==> src/rtl/alu_share_arb_if.sv <==
// Request/response bundle for alu_share_arb: two requesters plus a tagged response channel.
interface alu_share_arb_if #(
  parameter int unsigned WIDTH = 32
);
  logic             req0_valid;
  logic             req0_ready;
  logic [WIDTH-1:0] req0_op1;
  logic [WIDTH-1:0] req0_op2;
  logic [3:0]       req0_sel;

  logic             req1_valid;
  logic             req1_ready;
  logic [WIDTH-1:0] req1_op1;
  logic [WIDTH-1:0] req1_op2;
  logic [3:0]       req1_sel;

  logic             rsp_valid;
  logic             rsp_ready;
  logic             rsp_id;
  logic [WIDTH-1:0] rsp_res;
  logic             rsp_zf;
  logic             rsp_err;

  modport master (
    output req0_valid, req0_op1, req0_op2, req0_sel,
    input  req0_ready,
    output req1_valid, req1_op1, req1_op2, req1_sel,
    input  req1_ready,
    input  rsp_valid, rsp_id, rsp_res, rsp_zf, rsp_err,
    output rsp_ready
  );

  modport slave (
    input  req0_valid, req0_op1, req0_op2, req0_sel,
    output req0_ready,
    input  req1_valid, req1_op1, req1_op2, req1_sel,
    output req1_ready,
    output rsp_valid, rsp_id, rsp_res, rsp_zf, rsp_err,
    input  rsp_ready
  );
endinterface

==> src/rtl/alu_share_arb.sv <==
// Round-robin sharing of one combinational ALU between two requesters, with multicycle hold for mul/div.
// Define ALU_DIVZERO_CHK_EN to short-circuit divide-by-zero with an all-ones result and rsp_err.
module alu_share_arb #(
  parameter int unsigned WIDTH   = 32,
  parameter int unsigned MUL_LAT = 2,
  parameter int unsigned DIV_LAT = 8
) (
  input  logic             clk,
  input  logic             rst,
  alu_share_arb_if.slave   bus,
  output logic             busy,
  output logic [WIDTH-1:0] alu_op1,
  output logic [WIDTH-1:0] alu_op2,
  output logic [3:0]       alu_sel,
  input  logic [WIDTH-1:0] alu_res,
  input  logic             alu_zf
);

  localparam int unsigned MAX_LAT = (MUL_LAT > DIV_LAT) ? MUL_LAT : DIV_LAT;
  localparam int unsigned CNT_W   = (MAX_LAT > 1) ? $clog2(MAX_LAT) : 1;

  typedef enum logic [1:0] {
    IDLE = 2'd0,
    EXEC = 2'd1,
    RESP = 2'd2
  } state_t;

  state_t           state;
  state_t           state_nxt;
  logic             last_grant;
  logic [CNT_W-1:0] cnt;

  logic             gnt1;
  logic             acc;
  logic [WIDTH-1:0] g_op1;
  logic [WIDTH-1:0] g_op2;
  logic [3:0]       g_sel;
  logic [CNT_W-1:0] g_cnt;

  // EXEC hold length minus one, indexed by opcode
  function automatic logic [CNT_W-1:0] lat_m1(input logic [3:0] sel);
    case (sel)
      4'b0011: return CNT_W'(MUL_LAT - 1);
      4'b0100: return CNT_W'(DIV_LAT - 1);
      default: return '0;
    endcase
  endfunction

`ifdef ALU_DIVZERO_CHK_EN
  logic g_divz;
  logic divz;
`endif

  always_ff @(posedge clk) begin
    if (rst) state <= IDLE;
    else     state <= state_nxt;
  end

  always_comb begin
    state_nxt = state;
    case (state)
      IDLE:    if (acc) state_nxt = EXEC;
      EXEC:    if (cnt == '0) state_nxt = RESP;
      RESP:    if (bus.rsp_ready) state_nxt = IDLE;
      default: state_nxt = IDLE;
    endcase
  end

  // Grant: requester 1 wins when alone, or on a tie when requester 0 went last
  always_comb begin
    gnt1           = bus.req1_valid && (!bus.req0_valid || !last_grant);
    bus.req0_ready = 1'b0;
    bus.req1_ready = 1'b0;
    busy           = (state != IDLE);
    if (state == IDLE) begin
      bus.req0_ready = bus.req0_valid && !gnt1;
      bus.req1_ready = gnt1;
    end
    acc   = bus.req0_ready || bus.req1_ready;
    g_op1 = gnt1 ? bus.req1_op1 : bus.req0_op1;
    g_op2 = gnt1 ? bus.req1_op2 : bus.req0_op2;
    g_sel = gnt1 ? bus.req1_sel : bus.req0_sel;
`ifdef ALU_DIVZERO_CHK_EN
    g_divz = (g_sel == 4'b0100) && (g_op2 == '0);
    g_cnt  = g_divz ? '0 : lat_m1(g_sel);
`else
    g_cnt  = lat_m1(g_sel);
`endif
  end

  always_ff @(posedge clk) begin
    if (rst) begin
      alu_op1       <= '0;
      alu_op2       <= '0;
      alu_sel       <= '0;
      bus.rsp_valid <= 1'b0;
      bus.rsp_id    <= 1'b0;
      bus.rsp_res   <= '0;
      bus.rsp_zf    <= 1'b0;
      last_grant    <= 1'b1;
      cnt           <= '0;
`ifdef ALU_DIVZERO_CHK_EN
      bus.rsp_err   <= 1'b0;
      divz          <= 1'b0;
`endif
    end else begin
      case (state)
        IDLE: if (acc) begin
          alu_op1    <= g_op1;
          alu_op2    <= g_op2;
          alu_sel    <= g_sel;
          bus.rsp_id <= gnt1;
          last_grant <= gnt1;
          cnt        <= g_cnt;
`ifdef ALU_DIVZERO_CHK_EN
          divz       <= g_divz;
`endif
        end
        EXEC: if (cnt == '0) begin
          bus.rsp_valid <= 1'b1;
`ifdef ALU_DIVZERO_CHK_EN
          bus.rsp_res   <= divz ? '1 : alu_res;
          bus.rsp_zf    <= divz ? 1'b0 : alu_zf;
          bus.rsp_err   <= divz;
`else
          bus.rsp_res   <= alu_res;
          bus.rsp_zf    <= alu_zf;
`endif
        end else begin
          cnt <= cnt - CNT_W'(1);
        end
        RESP: if (bus.rsp_ready) bus.rsp_valid <= 1'b0;
        default: ;
      endcase
    end
  end

`ifndef ALU_DIVZERO_CHK_EN
  assign bus.rsp_err = 1'b0;
`endif

endmodule
==> src/flat_wrapper.sv <==
// flat-port wrapper written by rule: the top's interface ports become plain ports
module alu_share_arb_flat 
#(
  parameter int unsigned WIDTH   = 32,
  parameter int unsigned MUL_LAT = 2,
  parameter int unsigned DIV_LAT = 8
)
  (clk, rst, busy, alu_op1, alu_op2, alu_sel, alu_res, alu_zf, bus_req0_valid, bus_req0_op1, bus_req0_op2, bus_req0_sel, bus_req0_ready, bus_req1_valid, bus_req1_op1, bus_req1_op2, bus_req1_sel, bus_req1_ready, bus_rsp_valid, bus_rsp_id, bus_rsp_res, bus_rsp_zf, bus_rsp_err, bus_rsp_ready);
  alu_share_arb_if #(.WIDTH(WIDTH)) bus_i ();
  input  logic clk;
  input  logic rst;
  output logic busy;
  output logic [WIDTH-1:0] alu_op1;
  output logic [WIDTH-1:0] alu_op2;
  output logic [3:0] alu_sel;
  input  logic [WIDTH-1:0] alu_res;
  input  logic alu_zf;
  input wire logic [$bits(bus_i.req0_valid)-1:0] bus_req0_valid;
  input wire logic [$bits(bus_i.req0_op1)-1:0] bus_req0_op1;
  input wire logic [$bits(bus_i.req0_op2)-1:0] bus_req0_op2;
  input wire logic [$bits(bus_i.req0_sel)-1:0] bus_req0_sel;
  output wire logic [$bits(bus_i.req0_ready)-1:0] bus_req0_ready;
  input wire logic [$bits(bus_i.req1_valid)-1:0] bus_req1_valid;
  input wire logic [$bits(bus_i.req1_op1)-1:0] bus_req1_op1;
  input wire logic [$bits(bus_i.req1_op2)-1:0] bus_req1_op2;
  input wire logic [$bits(bus_i.req1_sel)-1:0] bus_req1_sel;
  output wire logic [$bits(bus_i.req1_ready)-1:0] bus_req1_ready;
  output wire logic [$bits(bus_i.rsp_valid)-1:0] bus_rsp_valid;
  output wire logic [$bits(bus_i.rsp_id)-1:0] bus_rsp_id;
  output wire logic [$bits(bus_i.rsp_res)-1:0] bus_rsp_res;
  output wire logic [$bits(bus_i.rsp_zf)-1:0] bus_rsp_zf;
  output wire logic [$bits(bus_i.rsp_err)-1:0] bus_rsp_err;
  input wire logic [$bits(bus_i.rsp_ready)-1:0] bus_rsp_ready;
  assign bus_i.req0_valid = bus_req0_valid;
  assign bus_i.req0_op1 = bus_req0_op1;
  assign bus_i.req0_op2 = bus_req0_op2;
  assign bus_i.req0_sel = bus_req0_sel;
  assign bus_req0_ready = bus_i.req0_ready;
  assign bus_i.req1_valid = bus_req1_valid;
  assign bus_i.req1_op1 = bus_req1_op1;
  assign bus_i.req1_op2 = bus_req1_op2;
  assign bus_i.req1_sel = bus_req1_sel;
  assign bus_req1_ready = bus_i.req1_ready;
  assign bus_rsp_valid = bus_i.rsp_valid;
  assign bus_rsp_id = bus_i.rsp_id;
  assign bus_rsp_res = bus_i.rsp_res;
  assign bus_rsp_zf = bus_i.rsp_zf;
  assign bus_rsp_err = bus_i.rsp_err;
  assign bus_i.rsp_ready = bus_rsp_ready;
  alu_share_arb #(.WIDTH(WIDTH), .MUL_LAT(MUL_LAT), .DIV_LAT(DIV_LAT)) u_core (.clk(clk), .rst(rst), .bus(bus_i), .busy(busy), .alu_op1(alu_op1), .alu_op2(alu_op2), .alu_sel(alu_sel), .alu_res(alu_res), .alu_zf(alu_zf));
endmodule
==> config.mk <==
export PLATFORM = ihp-sg13g2
export DESIGN_NAME = alu_share_arb_flat
export DESIGN_NICKNAME = d
export VERILOG_FILES = /design/src/rtl/alu_share_arb_if.sv /design/src/rtl/alu_share_arb.sv /design/src/flat_wrapper.sv
export SDC_FILE = /design/constraint.sdc
export NUM_CORES = 1
export LEC_CHECK = 0
export BUFFER_PORTS_ARGS = -buffer_cell sg13g2_buf_2
export CAP_MARGIN = 20
export CORE_ASPECT_RATIO = 1.5
export CORE_UTILIZATION = 45
export DETAILED_ROUTE_END_ITERATION = 6
export GPL_TIMING_DRIVEN = 0
export PLACE_DENSITY = 0.89
export SYNTH_ARGS = -nofsm -noshare
export SYNTH_HDL_FRONTEND = slang
export SYNTH_SLANG_ARGS = --single-unit
==> constraint.sdc <==
create_clock -name clk -period 2.7 [get_ports clk]
set_clock_uncertainty 0.15 [all_clocks]
set_input_delay 0.405 -clock clk [delete_from_list [all_inputs] [get_ports clk]]
set_output_delay 0.405 -clock clk [all_outputs]
set_load 0.01 [all_outputs]
==> key figures, run 1 <==
Detailed routing
  • Vias per cell: approximately 5.2
  • Via Count: roughly 5300
  • Avg WL per Cell: ~26 microns
  • DRT Pass-1 Iters: 4
  • First-iteration detailed-routing DRC count: 247
  • Routed wire length: around 27000 microns
  • DRC: 0
  • Post-route ant nets: 0

Yosys
  • Post-synth top cells: 141 x nor2_1, 109 x dfrbpq_1, 71 x nand2_1
  • Post-synth top area cell: dfrbpq_1
  • Register area share after synthesis: approximately 53%
  • Number of synthesized register bits: approximately 110
  • Post-synth top area share: a little over half
  • Simple-gate area share of the yosys netlist: 23.6%
  • Synthesized instance count: 581
  • Count leader, synth: nor2_1
  • Largest family of logic cells by synthesized area: simple AND/OR/NAND/NOR gates
  • Mean Syn Cell Area: ~17 sq um
  • Compound-Gate Fraction of Synth Area: about 4.5%
  • Xor/xnor share of the synthesized area: 0%
  • Post-synthesis mux area share: between 10 and 15%
  • Netlist Area Pre-Place: slightly above 0.01 sq mm
  • Yosys warnings: 1
  • Top post-synthesis cells by area: dfrbpq_1 53%, mux2_1 13%, nor2_1 10%
  • Synth Flop Type: dfrbpq_1
  • Cell variety after synth: 31

Worst hold path
  • Hold Path Class: in2reg

Clock tree
  • Clk buf depth: 2
  • Num CTS Buffers: 17
  • Clk sinks: around 110
  • Post-CTS Resized: 0
  • Worst skew pair latency: around 0.29 ns
  • CTS tree: done
  • H-tree depth: 4
  • Clock transition at path regs: around 0.03 ns
  • Post-CTS setup buffers: 0
  • Hold_buf cts: 0
  • Clock root cell: buf_8

Global routing
  • Total congestion overflow: 0
  • Total GRT Usage: approximately a tenth
  • First-pass GRT wire length: 39400 microns
  • Largest net degree at the start of global routing: 17
  • Vias in the first global route: about 5400
  • Initial antenna violation count: 0

Status
  • Failing checks: fanout limit
  • Status: finished with violations

Flow run
  • Max Cap Violations: 0

STA
  • Final count of hold timing violations: 0
  • Total negative slack: 0 ns
  • Final Critical Period: ~2.4 ns
  • Unrepaired setup endpoints after global routing: no
  • Setup violations, final: 0
  • Worst-margin pin slew: between 0.2 and 0.3 ns
  • Crit share post-route: around nine tenths
  • Max-slew violation count: 0
  • Max-fanout violation count: 1
  • Upper clock frequency limit: 0.413 GHz
  • Slew margin rel.: between 80% and 90%

Die
  • Core Rows: 48
  • Well Taps: 0
  • Placeable Area: around 0.022 sq mm
  • Die height: 219 microns
  • Area of the die: roughly 0.035 sq mm
  • Total I/O pin count: between 200 and 300
  • Initial Util: ~46%
  • Die width: around 160 microns

Worst setup path
  • Critical path peak fanout: 8
  • R2R Setup Slk: 0.77 ns
  • Crit. End Element: output pin
  • Cells along the critical path: buf_2 > inv_2 > a21oi_2 > buf_8 > buf_1 > buf_8 > buf_1 > buf_8 > buf_1 > and2_1 > buf_2
  • Crit path capture: bus_req1_ready
  • Slowest stage delay, CP: 0.24 ns
  • CP required: 2.14 ns
  • Register-to-Register Path Depth: 10
  • Worst path depth: 11
  • Critical Path Start Type: input port
  • Worst path bufs/invs: 9
  • CP delay by family, top: buffers and inverters
  • R2r endpoint: u_core.alu_op1[21]$_SDFFE_PP0P_
  • Worst R2R Start: u_core.last_grant$_SDFFE_PP1P_
  • Crit-path slowest cell: buf_1
  • Crit path DAT: between 1.5 and 2 ns
  • Worst setup startpoint: bus_req1_valid
  • Critical Setup Path Class: in2out

Power and ir drop
  • Max VDD drop: 8580 uV
  • Leakage: approximately 570 nW
  • Total power draw: a little under 0.005 W
  • PwrDens: between 300 and 400 mW/mm^2

Cells and area
  • Syn-to-layout area delta: 43.0%
  • # fillers: approximately 1100
  • Final design utilization: 65.6%
  • Final nets: 1200
  • Share of layout cells above drive strength 1: approximately a third
  • # diodes: 0

Place
  • PortBufs: ~280
  • Gpl congestion: about 0.6
  • Post-DP HPWL: roughly 23000 microns
==> sequential cells by signal (all words and copies together), names as in the netlist, 2 cells and up <==
| register | flops |
|---|---|
| u_core.alu_op1 | 32 |
| u_core.bus.rsp_res | 32 |
| u_core.alu_sel | 4 |
| u_core.cnt | 3 |
| u_core.state | 2 |
| u_core.alu_op2 | 32 |
==> placed cells by master, fill, tap and decap left out <==
cell type	count
nor2_1	141
nand2_1	71
a22oi_1	3
or2_1	2
buf_4	7
a21o_1	1
a21oi_2	1
nor2b_2	1
buf_2	289
nor2_2	2
dfrbpq_1	109
inv_1	11
nor2b_1	2
nor3_2	6
a221oi_1	2
or3_1	1
nor3_1	63
a21oi_1	36
or4_1	1
or2_2	2
mux2_1	70
o21ai_1	5
buf_16	17
nand2b_1	3
tielo	1
nor4_1	2
inv_2	1
tiehi	109
buf_8	13
buf_1	53
and2_1	2
==> how the worst min path moves through the flow <==
stage | slack, ns | end | cells after the start | start
global placement | 0.14 | u_core.bus.rsp_res[13]$_SDFFE_PP0P_ | 2 | u_core.bus.rsp_res[13]$_SDFFE_PP0P_
CTS | 0.10 | u_core.bus.rsp_res[14]$_SDFFE_PP0P_ | 3 | alu_res[14]
global route | 0.10 | u_core.bus.rsp_res[14]$_SDFFE_PP0P_ | 3 | alu_res[14]
detailed placement | 0.14 | u_core.bus.rsp_res[1]$_SDFFE_PP0P_ | 2 | u_core.bus.rsp_res[1]$_SDFFE_PP0P_
finish | 0.13 | u_core.bus.rsp_res[14]$_SDFFE_PP0P_ | 3 | alu_res[14]
floorplan | 0.15 | u_core.bus.rsp_res[0]$_SDFFE_PP0P_ | 2 | u_core.bus.rsp_res[0]$_SDFFE_PP0P_
==> metrics by stage <==
stage / hold WS [ns] / cells / worst slack [ns] / cell area [sq um]
after detailed placement: 0.137 / 1007 / 0.243 / 13800
after global placement: 0.136 / 967 / 1.07 / 13500
final: 0.129 / 1027 / 0.280 / 14500
after floorplan: 0.153 / 689 / 1.28 / 10900
after global routing: 0.100 / 1027 / 0.101 / 14500
after CTS: 0.103 / 1027 / 0.230 / 14500
==> worst reg2reg max path, delay by kind of cell (launching register included) <==
kind            cells  stage delay (ns)
buf+inv             6             1.03
mux                 1             0.22
flops               1             0.20
simple gates        2             0.12
compound gates      1             0.08
==> routing by layer <==
| metal | routed length, microns | GRT usage (%) |
|---|---|---|
| Metal2 | 15200 | 27.7 |
| Metal3 | 10700 | 14.2 |
| Metal4 | 896 | 0.242 |
| Metal5 | 0 | 0 |
==> logic make-up after synthesis <==
| group | Yosys count |
|---|---|
| AO/OA/AOI/OAI | 48 |
| other | 2 |
| flip-flops | 109 |
| AND/OR/NAND/NOR | 299 |
| buffers and inverters | 53 |
| multiplexers | 70 |
==> power breakdown <==
group	total, W	internal [W]	switching, W
Combinational	0.000935	0.000460	0.000474
Sequential	0.00253	0.00246	0.0000693
Clock	0.00135	0.000890	0.000457
==> final cells by class <==
class	count	area, sq um	area share (%)
multi-input cells	417	4130	28.4
clock buffers	17	749	5.16
plain buffers	44	624	4.30
inverters	9	50.8	0.350
clock inverters	3	16.3	0.112
tie cells	110	798	5.50
repair buffers	318	2810	19.4
flip-flops and latches	109	5340	36.8
No activity file was read; power rests on OpenSTA's default activity.
==> run 2, diff against run 1 <==
- CORE_ASPECT_RATIO: 1.5 -> not set
==> key figures, run 2 (synthesized netlist as in run 1, its figures left out) <==
Detailed routing
  • Avg WL per Cell: around 26 microns
  • First-iteration detailed-routing DRC count: approximately 280
  • Via Count: ~5200
  • DRC: 0
  • Routed wire length: 26400 microns
  • Vias per cell: a little over 5
  • Wire length on Metal2: about 16000 microns
  • Post-route ant nets: 0
  • Metal3 routed WL: ~10000 microns
  • Metal4 WL post-DR: approximately 560 microns
  • DRT Pass-1 Iters: 4

Power and ir drop
  • Switch share: about a fifth
  • Psw: roughly 0.0010 W
  • Comb pwr share: about a fifth
  • Sequential share of power: ~53%
  • Leakage: 574 nW
  • Internal power: 0.00381 W
  • Max VDD drop: between 3000 and 4000 uV
  • PwrDens: approximately 330 mW/mm^2
  • Clock power frac: about 28%

Place
  • Gpl congestion: roughly 0.53
  • PortBufs: roughly 280
  • Post-DP HPWL: approximately 22000 microns
  • Pre-CTS WS: 0.165 ns

Worst setup path
  • CP required: about 2.1 ns
  • Cells along the critical path: a21oi_2 > buf_8 > buf_1 > buf_8 > buf_1 > buf_8 > buf_1 > and2_1 > buf_2
  • Critical Setup Path Class: reg2out
  • Crit. End Element: output pin
  • Critical path peak fanout: 8
  • Crit path DAT: 1.95 ns
  • Critical Path Start Type: flop
  • Crit-path slowest cell: buf_1
  • Slowest stage delay, CP: 0.29 ns

STA
  • Upper clock frequency limit: approximately 0.40 GHz
  • Setup violations, final: 0
  • Final count of hold timing violations: 0
  • Final Critical Period: roughly 2.5 ns
  • Max-slew violation count: 0
  • Worst-margin pin slew: approximately 0.34 ns
  • Slew margin rel.: 86.3%
  • Crit share post-route: 92.9%
  • Total negative slack: 0 ns
  • Max-fanout violation count: 1
  • Unrepaired setup endpoints after global routing: no
  • Setup ws final: between 0.15 and 0.2 ns

Clock tree
  • Clk sinks: around 110
  • H-tree depth: 4
  • CTS tree: done
  • Clk buf depth: 2
  • Hold_buf cts: 0
  • Clock root cell: buf_8
  • Clock transition at path regs: 0.03 ns
  • Post-CTS Resized: 0
  • Num CTS Buffers: 17
  • Post-CTS setup buffers: 0
  • Worst skew pair latency: roughly 0.30 ns

Cells and area
  • Share of layout cells above drive strength 1: 33.0%
  • Syn-to-layout area delta: 43.0%
  • Top flop regs: u_core.alu_op1: 32 flops, u_core.alu_op2: 32 flops, u_core.bus.rsp_res: 32 flops
  • Register area: about 0.0053 sq mm
  • Most common cell after layout, fill and taps aside: buf_2
  • Multi-input logic area: about 0.0041 sq mm
  • Final nets: between 1000 and 1500
  • Commonest cells after routing, fill and taps aside: 289 x buf_2, 141 x nor2_1, 109 x dfrbpq_1, 109 x tiehi, 71 x nand2_1
  • # diodes: 0
  • # fillers: about 1100

Flow run
  • Max Cap Violations: 0

Die
  • Initial Util: between 40% and 50%
  • Placeable Area: between 0.02 and 0.025 sq mm
  • Well Taps: 0
  • Total I/O pin count: approximately 280
  • Die width: about 190 microns
  • Die height: about 190 microns
  • Core Rows: 39
  • Area of the die: 0.0343 sq mm

Global routing
  • Vias in the first global route: roughly 5500
  • First-pass GRT wire length: around 40000 microns
  • Total congestion overflow: 0
  • Largest net degree at the start of global routing: 17
  • Total GRT Usage: between 10% and 20%
  • Initial antenna violation count: 0

Worst hold path
  • Hold Path Class: in2reg

Status
  • Failing checks: fanout limit
  • Status: finished with violations
[run 2: area by class of cell]
cell class                 instances  share of cell area (%)
multi-input combinational        417                    28.4
clock buffer                      17                    5.16
buffer                            44                    4.30
clock inverter                     3                   0.112
tie                              110                    5.50
timing repair buffer             318                    19.4
inverter                           9                   0.350
sequential                       109                    36.8
[run 2: power by group through the flow]
stage	registers [W]	logic (W)	clock network, W
final	0.00253	0.000937	0.00134
after global routing	0.00254	0.00103	0.00142
after CTS	0.00253	0.000938	0.00137
after detailed placement	0.00255	0.000933	0
after global placement	0.00254	0.000882	0
after floorplan	0.00258	0.000487	0
[run 2: worst paths after layout]
kind,from,to,slack (ns),depth (start not counted)
worst max-delay path,u_core.last_grant$_SDFFE_PP1P_,bus_req1_ready,0.19,9
worst min-delay path,rst,u_core.alu_op1[25]$_SDFFE_PP0P_,0.13,2
worst max register to register,u_core.last_grant$_SDFFE_PP1P_,u_core.alu_op1[19]$_SDFFE_PP0P_,0.69,10
worst min register to register,u_core.bus.rsp_res[28]$_SDFFE_PP0P_,u_core.bus.rsp_res[28]$_SDFFE_PP0P_,0.15,2
[run 2: critical path: cells and delay by family (launching register included)]
family / cells / cell delay [ns]
AO/OA/AOI/OAI: 1 / 0.09
buffers and inverters: 7 / 1.20
AND/OR/NAND/NOR: 1 / 0.17
flip-flops: 1 / 0.19
[run 2: through the flow]
stage	util, %	total power [W]	std cells	cell area, sq um	hold WS [ns]
finish	65.8	0.00481	1027	14500	0.125
global route	65.8	0.00499	1027	14500	0.0832
CTS	65.8	0.00484	1027	14500	0.108
detailed placement	62.3	0.00348	1007	13800	0.139
global placement	61.0	0.00342	967	13500	0.136
floorplan	-	0.00307	689	10900	0.153
[run 2: routing by layer]
layer,global-route usage (%),share of wire [%]
Metal2,27.8,59
Metal3,14.2,38
Metal4,0,2.1
Metal5,0,0.0038
==> run 3, diff against run 2 <==
- RECOVER_POWER: not set -> 25
==> key figures, run 3 (synthesized netlist as in run 1, its figures left out) <==
Place
  • Pre-CTS WS: about 0.16 ns
  • Placed cells: roughly 1000
  • Post-DP HPWL: between 20000 and 25000 microns
  • PortBufs: between 200 and 300
  • Gpl congestion: roughly 0.53

Clock tree
  • H-tree depth: 4
  • Clock root cell: buf_8
  • CTS tree: done
  • Hold_buf cts: 0
  • Clk sinks: between 100 and 150
  • Clk buf depth: 2
  • Post-CTS setup buffers: 0
  • Post-CTS Resized: 0
  • Clock transition at path regs: approximately 0.03 ns
  • Num CTS Buffers: 17
  • Worst skew pair latency: 0.30 ns

Worst setup path
  • Crit path capture: bus_req1_ready
  • Worst setup startpoint: u_core.last_grant$_SDFFE_PP1P_
  • R2r endpoint: u_core.alu_op1[19]$_SDFFE_PP0P_
  • Crit. End Element: output pin
  • Worst R2R Start: u_core.last_grant$_SDFFE_PP1P_
  • CP required: ~2.1 ns
  • Register-to-Register Path Depth: 10
  • Critical Setup Path Class: reg2out
  • R2R Setup Slk: 0.69 ns
  • Critical Path Start Type: flop
  • Critical path peak fanout: 8
  • Crit path DAT: 1.95 ns

Global routing
  • Total GRT Usage: 10.1%
  • First-pass GRT wire length: 39200 microns
  • Largest net degree at the start of global routing: 17
  • Initial antenna violation count: 0
  • Total congestion overflow: 0
  • Vias in the first global route: around 5500

Power and ir drop
  • Psw: around 0.00099 W
  • Comb pwr share: 19.1%
  • Internal power: 0.00379 W
  • Leakage: roughly 570 nW
  • PwrDens: roughly 330 mW/mm^2
  • Total power draw: between 0.004 and 0.005 W
  • Clock power frac: 28.1%
  • Switch share: about a fifth
  • Sequential share of power: 52.9%
  • Max VDD drop: between 3000 and 4000 uV

STA
  • Crit share post-route: 92.7%
  • Final Hold Slack: about 0.12 ns
  • Unrepaired setup endpoints after global routing: no
  • Max-fanout violation count: 1
  • Setup violations, final: 0
  • Final Critical Period: 2.50 ns
  • Setup ws final: approximately 0.2 ns
  • Upper clock frequency limit: approximately 0.40 GHz
  • Slew margin rel.: between 80% and 90%
  • Max-slew violation count: 0
  • Final count of hold timing violations: 0
  • Total negative slack: 0 ns
  • Worst-margin pin slew: approximately 0.43 ns

Die
  • Core Rows: 39
  • Die width: about 190 microns
  • Well Taps: 0
  • Area of the die: 0.0343 sq mm
  • Placeable Area: about 0.022 sq mm
  • Die height: 185 microns
  • Initial Util: a little under half
  • Total I/O pin count: about 280

Status
  • Status: finished with violations
  • Failing checks: fanout limit

Flow run
  • Max Cap Violations: 0

Cells and area
  • Most common cell after layout, fill and taps aside: buf_2
  • Layout Cells excl Fill: around 1000
  • Syn-to-layout area delta: 42.0%
  • Final nets: 1200
  • Commonest cells after routing, fill and taps aside: 240 x buf_2, 143 x nor2_1, 109 x dfrbpq_1, 109 x tiehi, 102 x buf_1
  • Top flop regs: u_core.alu_op1: 32 flops, u_core.alu_op2: 32 flops, u_core.bus.rsp_res: 32 flops
  • # diodes: 0
  • Share of layout cells above drive strength 1: between 20 and 30%

Detailed routing
  • Routed wire length: about 26000 microns
  • First-iteration detailed-routing DRC count: around 270
  • Vias per cell: roughly 5.1
  • DRT Pass-1 Iters: 4
  • Avg WL per Cell: ~26 microns
  • Post-route ant nets: 0
  • Via Count: 5266
  • DRC: 0

Worst hold path
  • Hold Path Class: in2reg
==> run 3: metrics by stage <==
step                instance area (sq um)  utilization [%]
floorplan                           10900                -
global placement                    13500             61.0
detailed placement                  13800             62.3
CTS                                 14500             65.8
global route                        14400             65.3
finish                              14400             65.3
==> run 3: how the worst min path moves through the flow <==
stage / start / endpoint / slack [ns] / cells after the start
after CTS: alu_res[11] / u_core.bus.rsp_res[11]$_SDFFE_PP0P_ / 0.11 / 3
after detailed placement: u_core.bus.rsp_res[6]$_SDFFE_PP0P_ / u_core.bus.rsp_res[6]$_SDFFE_PP0P_ / 0.14 / 2
after global placement: u_core.bus.rsp_res[27]$_SDFFE_PP0P_ / u_core.bus.rsp_res[27]$_SDFFE_PP0P_ / 0.14 / 2
after floorplan: u_core.bus.rsp_res[0]$_SDFFE_PP0P_ / u_core.bus.rsp_res[0]$_SDFFE_PP0P_ / 0.15 / 2
final: rst / u_core.alu_op1[25]$_SDFFE_PP0P_ / 0.12 / 2
after global routing: alu_res[29] / u_core.bus.rsp_res[29]$_SDFFE_PP0P_ / 0.08 / 3
==> run 3: layer usage <==
layer | vias up | GRT usage, % | routed length (microns)
Metal5 | - | 0 | 3
Metal4 | 2 | 0 | 671
Metal2 | 2373 | 27.8 | 15500
Metal1 | 2799 | - | -
Metal3 | 92 | 14.2 | 10100
==> run 3: worst max-delay path, stage by stage, from the launching register on <==
cell and delay, ns:
dfrbpq_1 0.19, a21oi_2 0.10, buf_8 0.09, buf_1 0.19, buf_8 0.14, buf_1 0.29, buf_8 0.16, buf_1 0.23
and2_1 0.16, buf_2 0.10
==> run 3: power groups by stage <==
| stage | registers (W) | logic (W) | clock network, W |
|---|---|---|---|
| 3_5_place_dp | 0.00255 | 0.000933 | 0 |
| 2_1_floorplan | 0.00258 | 0.000487 | 0 |
| 6_report | 0.00253 | 0.000913 | 0.00134 |
| 5_1_grt | 0.00254 | 0.00100 | 0.00142 |
| 4_1_cts | 0.00253 | 0.000938 | 0.00137 |
| 3_3_place_gp | 0.00254 | 0.000882 | 0 |
==> run 3: cell type report <==
type,instances,area (sq um)
inverters,9,50.8
clock inverters,3,16.3
repair buffers,318,2730
plain buffers,44,622
fillers,1150,7660
multi-input cells,417,4120
tie cells,110,798
flip-flops and latches,109,5340
clock buffers,17,749
